**src/rtl/user_input_pkg.sv**
```systemverilog
// Shared types and helpers for the push-button / DIP-switch reader.
// Event type codes match the consumer's decode of evt_data_o[top:top-1].
package user_input_pkg;

  typedef enum logic [1:0] {
    EVT_RELEASE = 2'b00,
    EVT_PRESS   = 2'b01,
    EVT_LONG    = 2'b10
  } evt_type_e;

  // Debounce counter holds up to 255 ms; the hold counter saturates at 65535 ms.
  localparam int unsigned DB_CNT_W = 8;
  localparam int unsigned HOLD_W   = 16;

  // Clock cycles per 1 ms tick for an integer MHz system clock.
  function automatic int unsigned TICK_DIV(input int unsigned mhz);
    return mhz * 1000;
  endfunction

endpackage

```
**src/rtl/user_input_reader_debounce.sv**
```systemverilog
// debounce_cell: 2-flop synchroniser, polarity fold, tick-based debouncer and press/release pulses.
// With USER_IN_LONG_PRESS_EN defined it also carries a saturating hold counter driving long_o.
module debounce_cell
  import user_input_pkg::*;
#(
  parameter logic        IN_POLARITY = 1'b0,
  parameter int unsigned DEBOUNCE_MS = 10,
  parameter int unsigned LONG_MS     = 1000
) (
  input  logic clk_i,
  input  logic rstn_i,
  input  logic raw_i,
  input  logic tick_i,
  output logic level_o,
  output logic press_o,
  output logic release_o,
  output logic long_o
);

  localparam logic [DB_CNT_W-1:0] CNT_LAST = DB_CNT_W'(DEBOUNCE_MS - 1);

  logic                sync1_q, sync2_q;
  logic                sample;
  logic [DB_CNT_W-1:0] cnt_q, cnt_d;
  logic                level_q, level_d;
  logic                press_q, press_d;
  logic                release_q, release_d;

  // Synchroniser resets to the inactive pin level so reset release never looks like an edge.
  assign sample = sync2_q ^ ~IN_POLARITY;

  always_comb begin
    cnt_d     = cnt_q;
    level_d   = level_q;
    press_d   = 1'b0;
    release_d = 1'b0;
    if (tick_i) begin
      if (sample == level_q) begin
        cnt_d = '0;
      end else if (cnt_q == CNT_LAST) begin
        cnt_d     = '0;
        level_d   = ~level_q;
        press_d   = ~level_q;
        release_d = level_q;
      end else begin
        cnt_d = cnt_q + 1'b1;
      end
    end
  end

  always_ff @(posedge clk_i or negedge rstn_i) begin
    if (!rstn_i) begin
      sync1_q   <= ~IN_POLARITY;
      sync2_q   <= ~IN_POLARITY;
      cnt_q     <= '0;
      level_q   <= 1'b0;
      press_q   <= 1'b0;
      release_q <= 1'b0;
    end else begin
      sync1_q   <= raw_i;
      sync2_q   <= sync1_q;
      cnt_q     <= cnt_d;
      level_q   <= level_d;
      press_q   <= press_d;
      release_q <= release_d;
    end
  end

  assign level_o   = level_q;
  assign press_o   = press_q;
  assign release_o = release_q;

`ifdef USER_IN_LONG_PRESS_EN
  localparam logic [HOLD_W-1:0] HOLD_LAST = HOLD_W'(LONG_MS - 1);

  logic [HOLD_W-1:0] hold_q, hold_d;
  logic              long_q, long_d;

  // A release tick never also fires LONG, so one serialiser slot per input per tick suffices.
  always_comb begin
    hold_d = hold_q;
    long_d = 1'b0;
    if (!level_q) begin
      hold_d = '0;
    end else if (tick_i && !release_d) begin
      long_d = (hold_q == HOLD_LAST);
      if (hold_q != '1) hold_d = hold_q + 1'b1;
    end
  end

  always_ff @(posedge clk_i or negedge rstn_i) begin
    if (!rstn_i) begin
      hold_q <= '0;
      long_q <= 1'b0;
    end else begin
      hold_q <= hold_d;
      long_q <= long_d;
    end
  end

  assign long_o = long_q;
`else
  // No hold counter in this build, so LONG_MS has no effect.
  assign long_o = 1'b0 & (LONG_MS == 0);
`endif

endmodule

```
**src/rtl/user_input_reader.sv**
```systemverilog
// Board input reader: 1 ms prescaler, one debounce_cell per pin, pending-event serialiser and event FIFO.
// Optional macro USER_IN_LONG_PRESS_EN adds LONG events; port list and event width are the same either way.
module user_input_reader
  import user_input_pkg::*;
#(
  parameter  int unsigned CLK_IN_MHZ  = 12,
  parameter  int unsigned N_IN        = 8,
  parameter  logic        IN_POLARITY = 1'b0,
  parameter  int unsigned DEBOUNCE_MS = 10,
  parameter  int unsigned LONG_MS     = 1000,
  parameter  int unsigned FIFO_DEPTH  = 4,
  localparam int unsigned IDX_W       = (N_IN > 1) ? $clog2(N_IN) : 1
) (
  input  logic             clk_i,
  input  logic             rstn_i,
  input  logic [N_IN-1:0]  in_raw_i,
  output logic [N_IN-1:0]  in_level_o,
  output logic [N_IN-1:0]  in_press_o,
  output logic [N_IN-1:0]  in_release_o,
  output logic             evt_valid_o,
  output logic [IDX_W+1:0] evt_data_o,
  input  logic             evt_ready_i,
  output logic             evt_ovf_o
);

  localparam int unsigned           DIV        = TICK_DIV(CLK_IN_MHZ);
  localparam int unsigned           PRESC_W    = (DIV > 1) ? $clog2(DIV) : 1;
  localparam logic [PRESC_W-1:0]    PRESC_LAST = PRESC_W'(DIV - 1);
  localparam int unsigned           AW         = $clog2(FIFO_DEPTH);

  typedef struct packed {
    evt_type_e        typ;
    logic [IDX_W-1:0] idx;
  } evt_t;

  // ---------------- 1 ms tick ----------------
  logic [PRESC_W-1:0] presc_q, presc_d;
  logic               tick_q, tick_d;

  always_comb begin
    tick_d  = (presc_q == PRESC_LAST);
    presc_d = tick_d ? '0 : presc_q + 1'b1;
  end

  // ---------------- per-input debouncers ----------------
  logic [N_IN-1:0] long_pulse;

  for (genvar gi = 0; gi < N_IN; gi++) begin : g_cell
    debounce_cell #(
      .IN_POLARITY (IN_POLARITY),
      .DEBOUNCE_MS (DEBOUNCE_MS),
      .LONG_MS     (LONG_MS)
    ) u_cell (
      .clk_i     (clk_i),
      .rstn_i    (rstn_i),
      .raw_i     (in_raw_i[gi]),
      .tick_i    (tick_q),
      .level_o   (in_level_o[gi]),
      .press_o   (in_press_o[gi]),
      .release_o (in_release_o[gi]),
      .long_o    (long_pulse[gi])
    );
  end

  // ---------------- serialiser ----------------
  logic [N_IN-1:0]       pend_q, pend_d;
  logic [N_IN-1:0][1:0]  pend_type_q, pend_type_d;
  logic [N_IN-1:0]       pick_oh;
  logic [IDX_W-1:0]      pick_idx;
  logic                  push;
  evt_t                  push_evt;

  // Descending scan so the lowest pending index wins.
  always_comb begin
    pick_oh  = '0;
    pick_idx = '0;
    for (int i = N_IN - 1; i >= 0; i--) begin
      if (pend_q[i]) begin
        pick_oh    = '0;
        pick_oh[i] = 1'b1;
        pick_idx   = IDX_W'(i);
      end
    end
  end

  assign push         = |pend_q;
  assign push_evt.typ = evt_type_e'(pend_type_q[pick_idx]);
  assign push_evt.idx = pick_idx;

  always_comb begin
    pend_d      = pend_q & ~pick_oh;
    pend_type_d = pend_type_q;
    for (int i = 0; i < N_IN; i++) begin
      if (in_press_o[i]) begin
        pend_d[i]      = 1'b1;
        pend_type_d[i] = EVT_PRESS;
      end else if (in_release_o[i]) begin
        pend_d[i]      = 1'b1;
        pend_type_d[i] = EVT_RELEASE;
      end else if (long_pulse[i]) begin
        pend_d[i]      = 1'b1;
        pend_type_d[i] = EVT_LONG;
      end
    end
  end

  // ---------------- event FIFO ----------------
  logic [AW:0] wr_q, wr_d, rd_q, rd_d;
  logic        ovf_q, ovf_d;
  logic        full, empty, pop, wr_en;
  evt_t        mem_q [FIFO_DEPTH];

  // Extra pointer MSB distinguishes full from empty when the index bits match.
  assign empty = (wr_q == rd_q);
  assign full  = (wr_q[AW] != rd_q[AW]) && (wr_q[AW-1:0] == rd_q[AW-1:0]);
  assign pop   = !empty && evt_ready_i;
  assign wr_en = push && (!full || pop);

  always_comb begin
    wr_d  = wr_en ? wr_q + 1'b1 : wr_q;
    rd_d  = pop   ? rd_q + 1'b1 : rd_q;
    ovf_d = ovf_q | (push && full && !pop);
  end

  always_ff @(posedge clk_i) begin
    if (wr_en) mem_q[wr_q[AW-1:0]] <= push_evt;
  end

  always_ff @(posedge clk_i or negedge rstn_i) begin
    if (!rstn_i) begin
      presc_q     <= '0;
      tick_q      <= 1'b0;
      pend_q      <= '0;
      pend_type_q <= '0;
      wr_q        <= '0;
      rd_q        <= '0;
      ovf_q       <= 1'b0;
    end else begin
      presc_q     <= presc_d;
      tick_q      <= tick_d;
      pend_q      <= pend_d;
      pend_type_q <= pend_type_d;
      wr_q        <= wr_d;
      rd_q        <= rd_d;
      ovf_q       <= ovf_d;
    end
  end

  assign evt_valid_o = !empty;
  assign evt_data_o  = empty ? '0 : mem_q[rd_q[AW-1:0]];
  assign evt_ovf_o   = ovf_q;

endmodule

```
**config.mk**
```make
export PLATFORM = asap7
export DESIGN_NAME = user_input_reader
export DESIGN_NICKNAME = d
export VERILOG_FILES = /design/src/rtl/user_input_pkg.sv /design/src/rtl/user_input_reader_debounce.sv /design/src/rtl/user_input_reader.sv
export SDC_FILE = /design/constraint.sdc
export NUM_CORES = 1
export LEC_CHECK = 0
export BUFFER_PORTS_ARGS = -buffer_cell BUFx2_ASAP7_75t_R
export CAP_MARGIN = 30
export CORE_MARGIN = 2
export CORE_UTILIZATION = 45
export CORNER = TC
export CTS_BUF_LIST = BUFx4_ASAP7_75t_R BUFx8_ASAP7_75t_R BUFx16f_ASAP7_75t_R
export DETAILED_ROUTE_END_ITERATION = 12
export HOLD_SLACK_MARGIN = 8.0
export PLACE_DENSITY = 0.65
export SLEW_MARGIN = 40
export SYNTH_ARGS = -nofsm -noshare
export SYNTH_HDL_FRONTEND = slang
export SYNTH_SLANG_ARGS = --single-unit
```
**constraint.sdc**
```tcl
# times in ps, capacitances in fF
create_clock -name clk_i -period 480 [get_ports clk_i]
set_clock_uncertainty 15 [all_clocks]
set_input_delay 48 -clock clk_i [delete_from_list [all_inputs] [get_ports clk_i]]
set_output_delay 48 -clock clk_i [all_outputs]
set_load 1 [all_outputs]
```
Yosys cells after proc, flatten, opt, wreduce, memory -nomap -nowiden:

Memories as Yosys holds them, arrays and structs flattened.
Cells that the tools add are included.

* add/sub/neg operators: 11
* magnitude comparators: 1
* equality and inequality tests: 20
* mux-type cells: 118
* bitwise logic cells: 27
* reduce and logical (&&, ||, !) cells: 26

Operator list (count)
* 8-bit 2-to-1 mux: 24
* 1-bit 2-to-1 mux: 66
* 8-bit by 1-bit adder with 8-bit output, second input constant: 8
* 8-bit by 4-bit == test with 1-bit output, second input constant: 8
* 2-bit 2-to-1 mux: 17
* 3-bit 2-to-1 mux: 8
* 1-bit inverter: 24
* 3-bit AND reduction: 8
* 2-bit nonzero test: 8
* 14-bit by 1-bit adder with 14-bit output, second input constant: 1
* 14-bit == test, second input constant: 1
* 14-bit 2-to-1 mux: 1
* 8-bit bitwise AND: 1
* 1-bit == test: 8
* 8-bit inverter: 1
* 8-bit OR reduction: 1
* 3-bit by 1-bit adder with 3-bit output, second input constant: 2
* 2-bit binary-select mux with 3-bit select: 1
* 1-bit logical AND: 5
* 5-bit 2-to-1 mux: 1
* 3-bit by 4-bit less-than comparator with 1-bit output, second input constant: 1
* 3-bit == test: 1
* 1-bit zero test: 3
* 2-bit == test: 1
* 3 further kinds: 3

* register bits: 150
* memory bits (writable): 20
* bits of input ports: 11
* output and inout port bits: 31
* logic and storage cells: 266
* memories kept: 1

Memory list
* mem_q: words 4, bits a word 5, read ports 1, clocked after Yosys merged registers in 0, wr ports 1, line user_input_reader.sv:111 `evt_t mem_q [FIFO_DEPTH];`

Depth between registers and ports, before layout:

Gate-level depths: netlist of run 1.

* depth after elaboration: 12
* gate-level depth with buffers: 8
* gate-level depth less buffers: 6

Hierarchy:

A second synthesis of run 1 with hierarchy kept.

* cell total of the unflattened synthesis: 804
* area total of the unflattened synthesis: 119.177 um^2

By module, submodules not included
* debounce_cell: instances 8, cells an instance 58, area each 8.879 um^2, sequential area each 4.928 um^2
* user_input_reader: instances 1, cells an instance 340, area each 48.143 um^2, sequential area each 23.270 um^2

Least setup slack after synthesis of run 1:

Ideal clock, no wire load.

* path kind: register to register
* start: register presc_q[0]
* end: register presc_q[13]
* library setup time: 18.6 ps
* data arrival time: 297.8 ps
* required time: 446.4 ps
* setup slack: 148.6 ps
* stages on the path, launching flop included: 7
* buffers on the path: 0
* clock period less this slack: 331.4 ps
* cell sequence: DFFASRHQNx1 > OR5x1 > OR4x1 > OR2x2 > OR3x1 > XOR2x2 > AND2x4

* word-level cells in the longest chain between the ends: 2
* elaborated cells on any way between the ends: 3
* classes of those cells: add/sub (1); eq/ne (1); mux (1)

Ends and longest elaborated chain
* from (decl): line user_input_reader.sv:37 `logic [PRESC_W-1:0] presc_q, presc_d;`
* from (signal assigned): line user_input_reader.sv:139 `presc_q <= presc_d;`
* 14-bit by 1-bit adder with 14-bit output / 14-bit == test (equally long branches): line user_input_reader.sv:42, user_input_reader.sv:41
* 14-bit 2-to-1 mux (*): line user_input_reader.sv:42 `presc_d = tick_d ? '0 : presc_q + 1'b1;`
* named net presc_d[13]: line user_input_reader.sv:37

Mark *: on every way through the listed nets, which the timed path passes. The rest lies on a longest branch.
A chain may end at the register's enable or synchronous reset.

Worst setup path after layout of run 1:

* start: register rd_q[0]
* end: output port evt_data_o[0]

* word-level cells in the longest chain between the ends: 2
* elaborated cells on any way between the ends: 3
* classes of those cells: eq/ne (1); mux (1); memory (1)

Ends and longest elaborated chain
* from (decl): line user_input_reader.sv:108 `logic [AW:0] wr_q, wr_d, rd_q, rd_d;`
* from (signal assigned): line user_input_reader.sv:144 `rd_q <= rd_d;`
* memory read 4 x 5 bit / 3-bit == test (equally long branches)
* 5-bit 2-to-1 mux (*): line user_input_reader.sv:150 `assign evt_data_o = empty ? '0 : mem_q[rd_q[AW-1:0]];`
* to (decl): line user_input_reader.sv:21 `output logic [IDX_W+1:0] evt_data_o,`

Mark *: on every way between the ends. The rest lies on a longest branch, timed or not.

==> results.sh, run 1 <==
export IMPL_status="finished, final reports clean"
export IMPL_async_flop_share=0.899
export IMPL_total_power_uw=791
export IMPL_grt_max_degree=49
export IMPL_crit_type="reg2out"
export IMPL_cp_max_fo=18
export IMPL_finalSetupTns_ps=0
export IMPL_rsz0062_at_grt="false"
export IMPL_postLayoutSetupSlackWorst_ps=87.2
export IMPL_synth_area_leader_cell="DFFASRHQNx1"
export IMPL_seqPwrFrac=0.327
export IMPL_dieWidth_um=19.5
export IMPL_cap_violations=0
export IMPL_synth_area_um2=108
export IMPL_drc_errors=0
export IMPL_yosysUniqueCellTypes=27
export IMPL_grtUsageTotal=0.0579
export IMPL_yosysMostFrequentCell="DFFASRHQNx1"
export IMPL_pre_cts_slack_ps=111
export IMPL_synth_comb_area_leader="simple AND/OR/NAND/NOR gates"
export IMPL_cts_tree="built"
export IMPL_clk_latency_ps=107
export IMPL_r2r_start="tick_q"
export IMPL_gr_total_overflow=0
export IMPL_worstSetupEndpoint="evt_data_o[0]"
export IMPL_grt_pass1_wl_um=2940
export IMPL_synth_seq_area_share=0.540
export IMPL_dieArea_um2=381
export IMPL_diodes=0
export IMPL_drt_total_wl_um=1790
export IMPL_first_iter_violations=195
export IMPL_required_ps=417
export IMPL_post_route_period_util=0.818
export IMPL_p_sw_frac=0.277
export IMPL_p_sw_uw=219
export IMPL_power_density_nw_per_um2=6080
export IMPL_avgSynthCellArea_um2=0.148
export IMPL_ir_drop_uv=3100
export IMPL_clock_power_share=0.547
export IMPL_period_needed_ps=393
export IMPL_synthSimpleGateAreaFrac=0.233
export IMPL_regArea_um2=58.5
export IMPL_synthXorXnorAreaFrac=0.0444
export IMPL_cts_buffers=17
export IMPL_power_leakage_nw=103
export IMPL_startpoint_type="register"
export IMPL_place_hpwl_um=1280
export IMPL_synth_compound_area_share=0.113
export IMPL_r2r_end="g_cell[4].u_cell.cnt_q[7]"
export IMPL_die_h_um=19.5
export IMPL_row_count=56
export IMPL_worst_pin_slew_ps=148
export IMPL_endpoint_kind="primary output"
export IMPL_area_growth_pct=20.0
export IMPL_grt_pass1_vias=6127
export IMPL_htree_num_levels=4
export IMPL_p_int_uw=572
export IMPL_vias=6900
export IMPL_antenna_left=0
export IMPL_place_gp_congestion=0.533
export IMPL_pwr_share_comb=0.126
export IMPL_drv_slew=0
export IMPL_min_path_cells=6
export IMPL_ys_ff_latch=158
export IMPL_clock_sinks=158
export IMPL_clkSlewWorstSetupHoldPaths_ps=15
export IMPL_synth_adder_area_share=0
export IMPL_setup_viol=0
export IMPL_critPathArrivalTime_ps=330
export IMPL_ios=42
export IMPL_max_freq_mhz=2550
export IMPL_ys_warn_count=1
export IMPL_r2r_slack_ps=106
export IMPL_clock_root_buffer="BUFx4"
export IMPL_wl_per_cell_um=1.66
export IMPL_multi_input_area_um2=42.4
export IMPL_cts_setup_buffers=0
export IMPL_hold_path_class="in2reg"
export IMPL_ys_flop_type="DFFASRHQNx1"
export IMPL_syn_inst=730
export IMPL_hold_viol_final=0
export IMPL_synth_commonest_cells="DFFASRHQNx1, INVx1, AND3x1"
export IMPL_first_pass_iters=3
export IMPL_slew_headroom=0.537
export IMPL_drive_above_1_share=0.284
export IMPL_viasPerCell=6.38
export IMPL_whs_ps=13.1
export IMPL_fill_cells=1208
export IMPL_crit_start="rd_q[0]"
export IMPL_portBuffers=40
export IMPL_synth_top_cell_area_share=0.497
export IMPL_start_util=0.464
export IMPL_reg2reg_depth=6
export IMPL_cts_max_path_buffers=2
export IMPL_synth_area_top_cells="DFFASRHQNx1, AND3x1, NAND2x1"
export IMPL_final_nets=967
export IMPL_core_area_um2=234
how the worst min path moves through the flow:
stage          slack, ps                       end                      from
2_1_floorplan          6  g_cell[0].u_cell.sync1_q                    rstn_i
3_3_place_gp          32  g_cell[7].u_cell.sync2_q  g_cell[7].u_cell.sync1_q
3_5_place_dp          32  g_cell[7].u_cell.sync2_q  g_cell[7].u_cell.sync1_q
4_1_cts                9  g_cell[0].u_cell.sync1_q               in_raw_i[0]
5_1_grt                9  g_cell[3].u_cell.sync1_q               in_raw_i[3]
6_report              13  g_cell[0].u_cell.sync1_q               in_raw_i[0]
power by group through the flow:
stage / Combinational (mW) / Sequential [mW] / Clock, mW
3_5_place_dp: 0.0895 / 0.265 / 0
3_3_place_gp: 0.0892 / 0.265 / 0
2_1_floorplan: 0.0679 / 0.263 / 0
5_1_grt: 0.106 / 0.259 / 0.450
4_1_cts: 0.0988 / 0.259 / 0.438
6_report: 0.0998 / 0.258 / 0.432
cells in the final DEF (no fill, tap or decap), types with 27 or more instances in the layout:
master / instances
AND3x1: 70
OR2x2: 30
OR3x1: 41
BUFx2: 92
NAND2x1: 69
OA21x2: 27
INVx1: 103
TIEHIx1: 142
DFFASRHQNx1: 142
AND2x2: 32
AO21x1: 33
OAI21x1: 27
cell type report:
type | instances | share of cell area
Multi-Input combinational cell | 428 | 0.326
Clock buffer | 21 | 0.0451
Tap cell | 112 | 0.0251
Sequential cell | 158 | 0.450
Timing Repair Buffer | 105 | 0.0650
Inverter | 103 | 0.0347
Clock inverter | 11 | 0.00606
Tie cell | 143 | 0.0481
what timing repair did:
action                                  in CTS  in global routing
endpoints found under the setup margin       0                  0
hold buffers                                54                  0
endpoints found under the hold margin       79                  0
resized for setup                            0                  0
worst max-delay path, stage by stage (launching register included):
cell and delay [ps]:
DFFASRHQNx1 55, BUFx3 38, XNOR2x2 44, NAND2x1 13
OR2x2 30, OA21x2 25, BUFx2 18
per-stage QoR:
step                std cells  cell area (µm²)   util
global placement          993              119  0.508
CTS                      1079              129  0.554
floorplan                 871              114      -
global route             1081              130  0.557
finish                   1081              130  0.557
detailed placement        993              119  0.508
flip-flops by register name (all words and copies together), names as in the netlist:
signal	count
evt_ovf_o	1
rd_q	3
g_cell.u_cell.cnt_q	64
wr_q	3
g_cell.u_cell.press_o	8
g_cell.u_cell.release_o	8
pend_type_q	8
mem_q	16
tick_q	1
presc_q	14
pend_q	8
g_cell.u_cell.level_o	8
g_cell.u_cell.sync2_q	8
g_cell.u_cell.sync1_q	8
logic make-up after synthesis:
logic type	count (synthesis)
AO/OA/AOI/OAI	116
XOR/XNOR	30
buffers and inverters	142
flip-flops	158
other	2
AND/OR/NAND/NOR	282
layer usage:
layer,up-vias,GRT usage,routed length [µm]
M1,2685,-,-
M2,3930,0.138,752
M3,244,0.113,898
M4,41,0.0175,107
M5,0,0.0160,36
M6,0,0,0
M7,-,0,0
No activity file was read; power rests on OpenSTA's default activity.
==> inputs of run 2 (changes only) <==
- PLACE_DENSITY: 0.65 -> 0.67
- clock period: 480 -> 360 ps (I/O delays scaled with it)
==> run 2 against run 1 <==
Net effect: sequential cell count unchanged; total power increased by 34%; cell area increased by 0.46%; clock power increased by 33%; count of clock-buffer cells in the layout decreased by 3; sequential power increased by 33%; register-to-register slack got worse by 82 ps; core utilization increased by 0.26 points; worst setup slack got worse by 78 ps.
==> results.sh, run 2 (synthesized netlist as in run 1, its figures left out) <==
export IMPL_rsz0062_at_grt="true"
export IMPL_crit_type="reg2out"
export IMPL_critPathArrivalTime_ps=300
export IMPL_start_util=0.464
export IMPL_cts_max_path_buffers=2
export IMPL_final_util=0.559
export IMPL_dieWidth_um=19.5
export IMPL_grt_use_m2=0.139
export IMPL_use_m3=0.111
export IMPL_first_iter_violations=153
export IMPL_drt_total_wl_um=1780
export IMPL_route_m4_wl_um=121
export IMPL_dpl_instance_area_um2=119
export IMPL_power_density_nw_per_um2=8140
export IMPL_wl_per_cell_um=1.63
export IMPL_row_count=56
export IMPL_area_growth_pct=20.5
export IMPL_clock_sinks=158
export IMPL_crit_buf_inv=1
export IMPL_m4_usage=0.0212
export IMPL_crit_family="flip-flops"
export IMPL_wl_m2_um=762
export IMPL_whs_ps=15.6
export IMPL_power_leakage_nw=104
export IMPL_slowest_stage="DFFASRHQNx1"
export IMPL_gr_total_overflow=0
export IMPL_clkSlewWorstSetupHoldPaths_ps=15
export IMPL_fill_cells=1236
export IMPL_r2r_slack_ps=23
export IMPL_hold_path_class="in2reg"
export IMPL_vias=6938
export IMPL_cp_cell_sequence="XNOR2x2 -> NAND2x1 -> OR2x2 -> OA21x2 -> BUFx3"
export IMPL_grt_pass1_wl_um=2960
export IMPL_cts_tree="built"
export IMPL_antenna_left=0
export IMPL_required_ps=309
export IMPL_seqPwrFrac=0.323
export IMPL_setup_viol=0
export IMPL_place_hpwl_um=1290
export IMPL_post_route_period_util=0.976
export IMPL_htree_num_levels=4
export IMPL_multi_input_area_um2=42.4
export IMPL_core_area_um2=234
export IMPL_p_int_uw=755
export IMPL_crit_path_max_incr_delay_ps=67
export IMPL_grt_pass1_vias=6254
export IMPL_regArea_um2=58.5
export IMPL_finalSetupTns_ps=0
export IMPL_grtUsageTotal=0.0576
export IMPL_top_register="g_cell.u_cell.cnt_q"
export IMPL_largest_register_ff_count=64
export IMPL_clock_power_share=0.539
export IMPL_total_power_mw=1.06
export IMPL_slew_headroom=0.640
export IMPL_status="finished, final reports clean"
export IMPL_worst_pin_slew_ps=115
export IMPL_endpoint_kind="primary output"
export IMPL_grt_max_degree=53
export IMPL_clk_latency_ps=109
export IMPL_final_area_um2=131
export IMPL_max_freq_mhz=2850
export IMPL_dp_cells=997
export IMPL_cp_max_fo=7
export IMPL_layout_common_cells="DFFASRHQNx1, TIEHIx1, INVx1"
export IMPL_drv_slew=0
export IMPL_pwr_share_comb=0.138
export IMPL_ios=42
export IMPL_place_gp_congestion=0.540
export IMPL_final_nets=978
export IMPL_hold_viol_final=0
export IMPL_p_sw_uw=308
export IMPL_viasPerCell=6.35
export IMPL_cts_buffers=17
export IMPL_die_h_um=19.5
export IMPL_drc_errors=0
export IMPL_ir_drop_uv=5530
export IMPL_period_needed_ps=351
export IMPL_final_cells=1092
export IMPL_portBuffers=40
export IMPL_p_sw_frac=0.289
export IMPL_drive_above_1_share=0.293
export IMPL_grt_busiest_layer="M2"
export IMPL_pre_cts_slack_ps=30.8
export IMPL_startpoint_type="register"
export IMPL_cap_violations=0
export IMPL_postLayoutSetupSlackWorst_ps=8.77
export IMPL_diodes=0
export IMPL_dieArea_um2=381
export IMPL_first_pass_iters=4
export IMPL_clock_root_buffer="BUFx4"
export IMPL_wl_m3_um=871
-- run 2: cell types whose count changed in the layout (fill, tap and decap cells not counted) --
cell,previous run,this run
BUFx3,8,15
BUFx6f,2,6
BUFx16f,18,16
BUFx2,92,94
BUFx8,3,1
INVx5,0,2
BUFx4,3,2
INVx1,103,102
INVx3,4,5
INVx6,0,1
-- run 2: routing by layer --
| metal | vias to the layer above | share of wire |
|---|---|---|
| M1 | 2707 | - |
| M2 | 3966 | 0.43 |
| M3 | 231 | 0.49 |
| M4 | 34 | 0.068 |
| M5 | 0 | 0.016 |
| M6 | 0 | 0 |
| M7 | - | 0 |
-- run 2: path summary, 6_finish.rpt --
check | startpoint | end | cells after the start
max in group asynchronous | rstn_i | g_cell[4].u_cell.sync1_q | 7
setup reg to reg | presc_q[0] | presc_q[13] | 6
hold / removal | in_raw_i[0] | g_cell[0].u_cell.sync1_q | 7
hold reg to reg | g_cell[3].u_cell.sync1_q | g_cell[3].u_cell.sync2_q | 1
min in group asynchronous | rstn_i | wr_q[1] | 7
setup / recovery | rd_q[0] | evt_data_o[2] | 5
-- run 2: cell type report --
class                           count  area share
Tie cell                          143      0.0479
Tap cell                          112      0.0250
Sequential cell                   158       0.448
Clock buffer                       18      0.0414
Inverter                          103      0.0346
Timing Repair Buffer              116      0.0700
Clock inverter                     14     0.00860
Multi-Input combinational cell    428       0.324
-- run 2: worst register-to-register path: cells and delay by family, from the launching register on --
kind / cells / stage delay (ps)
AND/OR/NAND/NOR: 5 / 189
flip-flops: 1 / 77
XOR/XNOR: 1 / 35
-- run 2: power by group through the flow --
stage	Clock, mW	Combinational, mW	Sequential [mW]
final	0.573	0.147	0.343
after global routing	0.597	0.155	0.344
after CTS	0.579	0.137	0.343
after detailed placement	0	0.123	0.351
after global placement	0	0.122	0.351
after floorplan	0	0.0905	0.351
-- run 2: what timing repair did --
action / 4_1_cts / 5_1_grt
hold buffers: 59 / 0
hold endpoints to repair: 155 / 0
setup endpoints to repair: 4 / 4
pin swaps: 0 / 3
setup buffers: 1 / 3
gates resized for setup: 0 / 8
==> inputs of run 3 (changes only) <==
- ABC_AREA: not set -> 1
==> run 3 against run 2 <==
Net effect: synthesized cell count rose by 7.5%; highest routed layer unchanged; critical path depth did not move; die area rose by 3.2%; sequential cell count did not move; total power rose by 3.6%; critical endpoint unchanged; cell count rose by 5.6%; largest power group unchanged; first-iteration DRC count rose by 23%; area after synthesis rose by 4.1%.
==> results.sh, run 3 <==
export IMPL_status="finished, final reports clean"
export IMPL_diodes=0
export IMPL_power_leakage_nw=105
export IMPL_dieArea_um2=393
export IMPL_wl_m3_um=909
export IMPL_ios=42
export IMPL_cap_violations=0
export IMPL_hold_path_class="in2reg"
export IMPL_dp_cells=1056
export IMPL_drc_errors=0
export IMPL_slew_headroom=0.671
export IMPL_place_hpwl_um=1320
export IMPL_cts_max_path_buffers=2
export IMPL_ys_ff_latch=158
export IMPL_slowest_stage="DFFASRHQNx1"
export IMPL_vias=6912
export IMPL_cts_tree="built"
export IMPL_ys_flop_type="DFFASRHQNx1"
export IMPL_final_common_cell="INVx1"
export IMPL_cp_cell_sequence="BUFx6f -> AND3x1 -> AO21x1 -> OA21x2 -> BUFx2"
export IMPL_post_route_period_util=0.966
export IMPL_synth_area_top_cells="DFFASRHQNx1, INVx1, NOR2x1"
export IMPL_worst_pin_slew_ps=105
export IMPL_top_register="g_cell.u_cell.cnt_q"
export IMPL_viasPerCell=5.99
export IMPL_clkSlewWorstSetupHoldPaths_ps=17
export IMPL_max_freq_mhz=2870
export IMPL_largest_register_ff_count=64
export IMPL_area_growth_pct=20.7
export IMPL_clk_latency_ps=109
export IMPL_core_area_um2=247
export IMPL_row_count=58
export IMPL_clock_sinks=158
export IMPL_wl_per_cell_um=1.55
export IMPL_synth_commonest_cells="INVx1, DFFASRHQNx1, NOR2x1"
export IMPL_grtUsageTotal=0.0569
export IMPL_start_util=0.457
export IMPL_ys_warn_count=1
export IMPL_wl_m2_um=720
export IMPL_portBuffers=40
export IMPL_antenna_left=0
export IMPL_cp_max_fo=11
export IMPL_grt_pass1_wl_um=2970
export IMPL_grt_pass1_vias=6307
export IMPL_yosysMostFrequentCell="INVx1"
export IMPL_critPathArrivalTime_ps=297
export IMPL_final_nets=1035
export IMPL_whs_ps=13.9
export IMPL_setup_viol=0
export IMPL_synth_area_um2=113
export IMPL_dpl_instance_area_um2=124
export IMPL_cts_buffers=17
export IMPL_grt_max_degree=47
export IMPL_period_needed_ps=348
export IMPL_async_flop_share=0.899
export IMPL_htree_num_levels=4
export IMPL_startpoint_type="register"
export IMPL_syn_inst=785
export IMPL_required_ps=309
export IMPL_synth_area_leader_cell="DFFASRHQNx1"
export IMPL_gr_total_overflow=0
export IMPL_synth_seq_area_share=0.519
export IMPL_first_pass_iters=4
export IMPL_final_util=0.551
export IMPL_ir_drop_uv=4480
export IMPL_crit_path_max_incr_delay_ps=71
export IMPL_first_iter_violations=188
export IMPL_yosysUniqueCellTypes=38
export IMPL_crit_type="reg2out"
export IMPL_synth_top_cell_area_share=0.477
export IMPL_power_density_nw_per_um2=8100
export IMPL_die_h_um=19.8
export IMPL_drv_slew=0
export IMPL_layout_common_cells="INVx1, DFFASRHQNx1, TIEHIx1"
export IMPL_crit_buf_inv=2
export IMPL_drive_above_1_share=0.237
export IMPL_hold_viol_final=0
export IMPL_endpoint_kind="primary output"
export IMPL_final_area_um2=136
export IMPL_crit_family="flip-flops"
export IMPL_dieWidth_um=19.8
export IMPL_final_cells=1153
export IMPL_route_m4_wl_um=115
export IMPL_clock_root_buffer="BUFx4"
export IMPL_place_gp_congestion=0.526
export IMPL_avgSynthCellArea_um2=0.144
export IMPL_drt_total_wl_um=1790
-- run 3: cell types whose count changed in the layout (fill, tap and decap cells not counted), moves of 10 or more --
cell	delta
NOR2x1	+63
INVx1	+43
OR2x2	-29
OR3x1	-22
OA211x2	-17
XOR2x2	+15
AO21x1	+14
AOI21x1	+14
XNOR2x2	-12
BUFx3	-10
-- run 3: timing repair --
| action | 4_1_cts | 5_1_grt |
|---|---|---|
| hold endpoints to repair | 170 | 6 |
| gates resized for setup | 1 | 5 |
| setup endpoints to repair | 4 | 4 |
| setup buffers | 1 | 1 |
| hold buffers | 59 | 2 |
-- run 3: worst paths after layout --
path	endpoint	cells past startpoint	startpoint	slack [ps]
worst max-delay path	evt_data_o[2]	5	rd_q[0]	12
worst min-delay path	g_cell[3].u_cell.sync1_q	7	in_raw_i[3]	14
worst max register to register	g_cell[0].u_cell.cnt_q[7]	8	tick_q	50
worst min register to register	g_cell[0].u_cell.sync2_q	1	g_cell[0].u_cell.sync1_q	27
max in group asynchronous	g_cell[6].u_cell.sync2_q	9	rstn_i	197
min in group asynchronous	g_cell[5].u_cell.cnt_q[0]	7	rstn_i	14
-- run 3: logic make-up after synthesis --
logic type | Yosys count | share of synthesized area
xor+xnor | 35 | 0.0500
other cells | 2 | 0.000776
simple gates | 284 | 0.234
compound gates | 121 | 0.113
buf+inv | 185 | 0.0830
flops | 158 | 0.519
-- run 3: final cells by class --
cell class                 instances  area (µm²)
fill                            1286         111
tap                              116        3.38
clock inverter                    11        1.21
tie                              143        6.25
multi-input combinational        440        45.0
clock buffer                      21        5.93
sequential                       158        58.5
timing repair buffer             113        9.03
inverter                         151        6.74
-- run 3: worst reg2reg max path: cells and delay by family, from the launching register on --
family,cells,stage delay [ps]
and+or+nand+nor,6,155
DFF,1,60
buffers and inverters,1,32
xor gates and xnor gates,1,27
-- run 3: power breakdown --
group | switching [mW] | internal (mW)
clock | 0.233 | 0.367
sequential | 0.00737 | 0.340
combinational | 0.0786 | 0.0756
total | 0.319 | 0.782
-- run 3: routing by layer --
| layer | part of all wire | up-vias | track usage |
|---|---|---|---|
| M2 | 0.40 | 3851 | 0.132 |
| M5 | 0.025 | 0 | 0.0149 |
| M3 | 0.51 | 235 | 0.115 |
| M6 | 0 | 0 | 0 |
| M4 | 0.064 | 45 | 0.0161 |
| M7 | 0 | - | 0 |
| M1 | - | 2781 | - |
-- run 3: stage by stage --
| stage | setup WS [ps] | power, mW | TNS [ps] |
|---|---|---|---|
| 2_1_floorplan | 71.4 | 0.451 | 0 |
| 5_1_grt | -0.262 | 1.14 | -0.308 |
| 4_1_cts | 1.05 | 1.10 | 0 |
| 6_report | 12.1 | 1.10 | 0 |
| 3_5_place_dp | 54.9 | 0.486 | 0 |
| 3_3_place_gp | 57.3 | 0.486 | 0 |
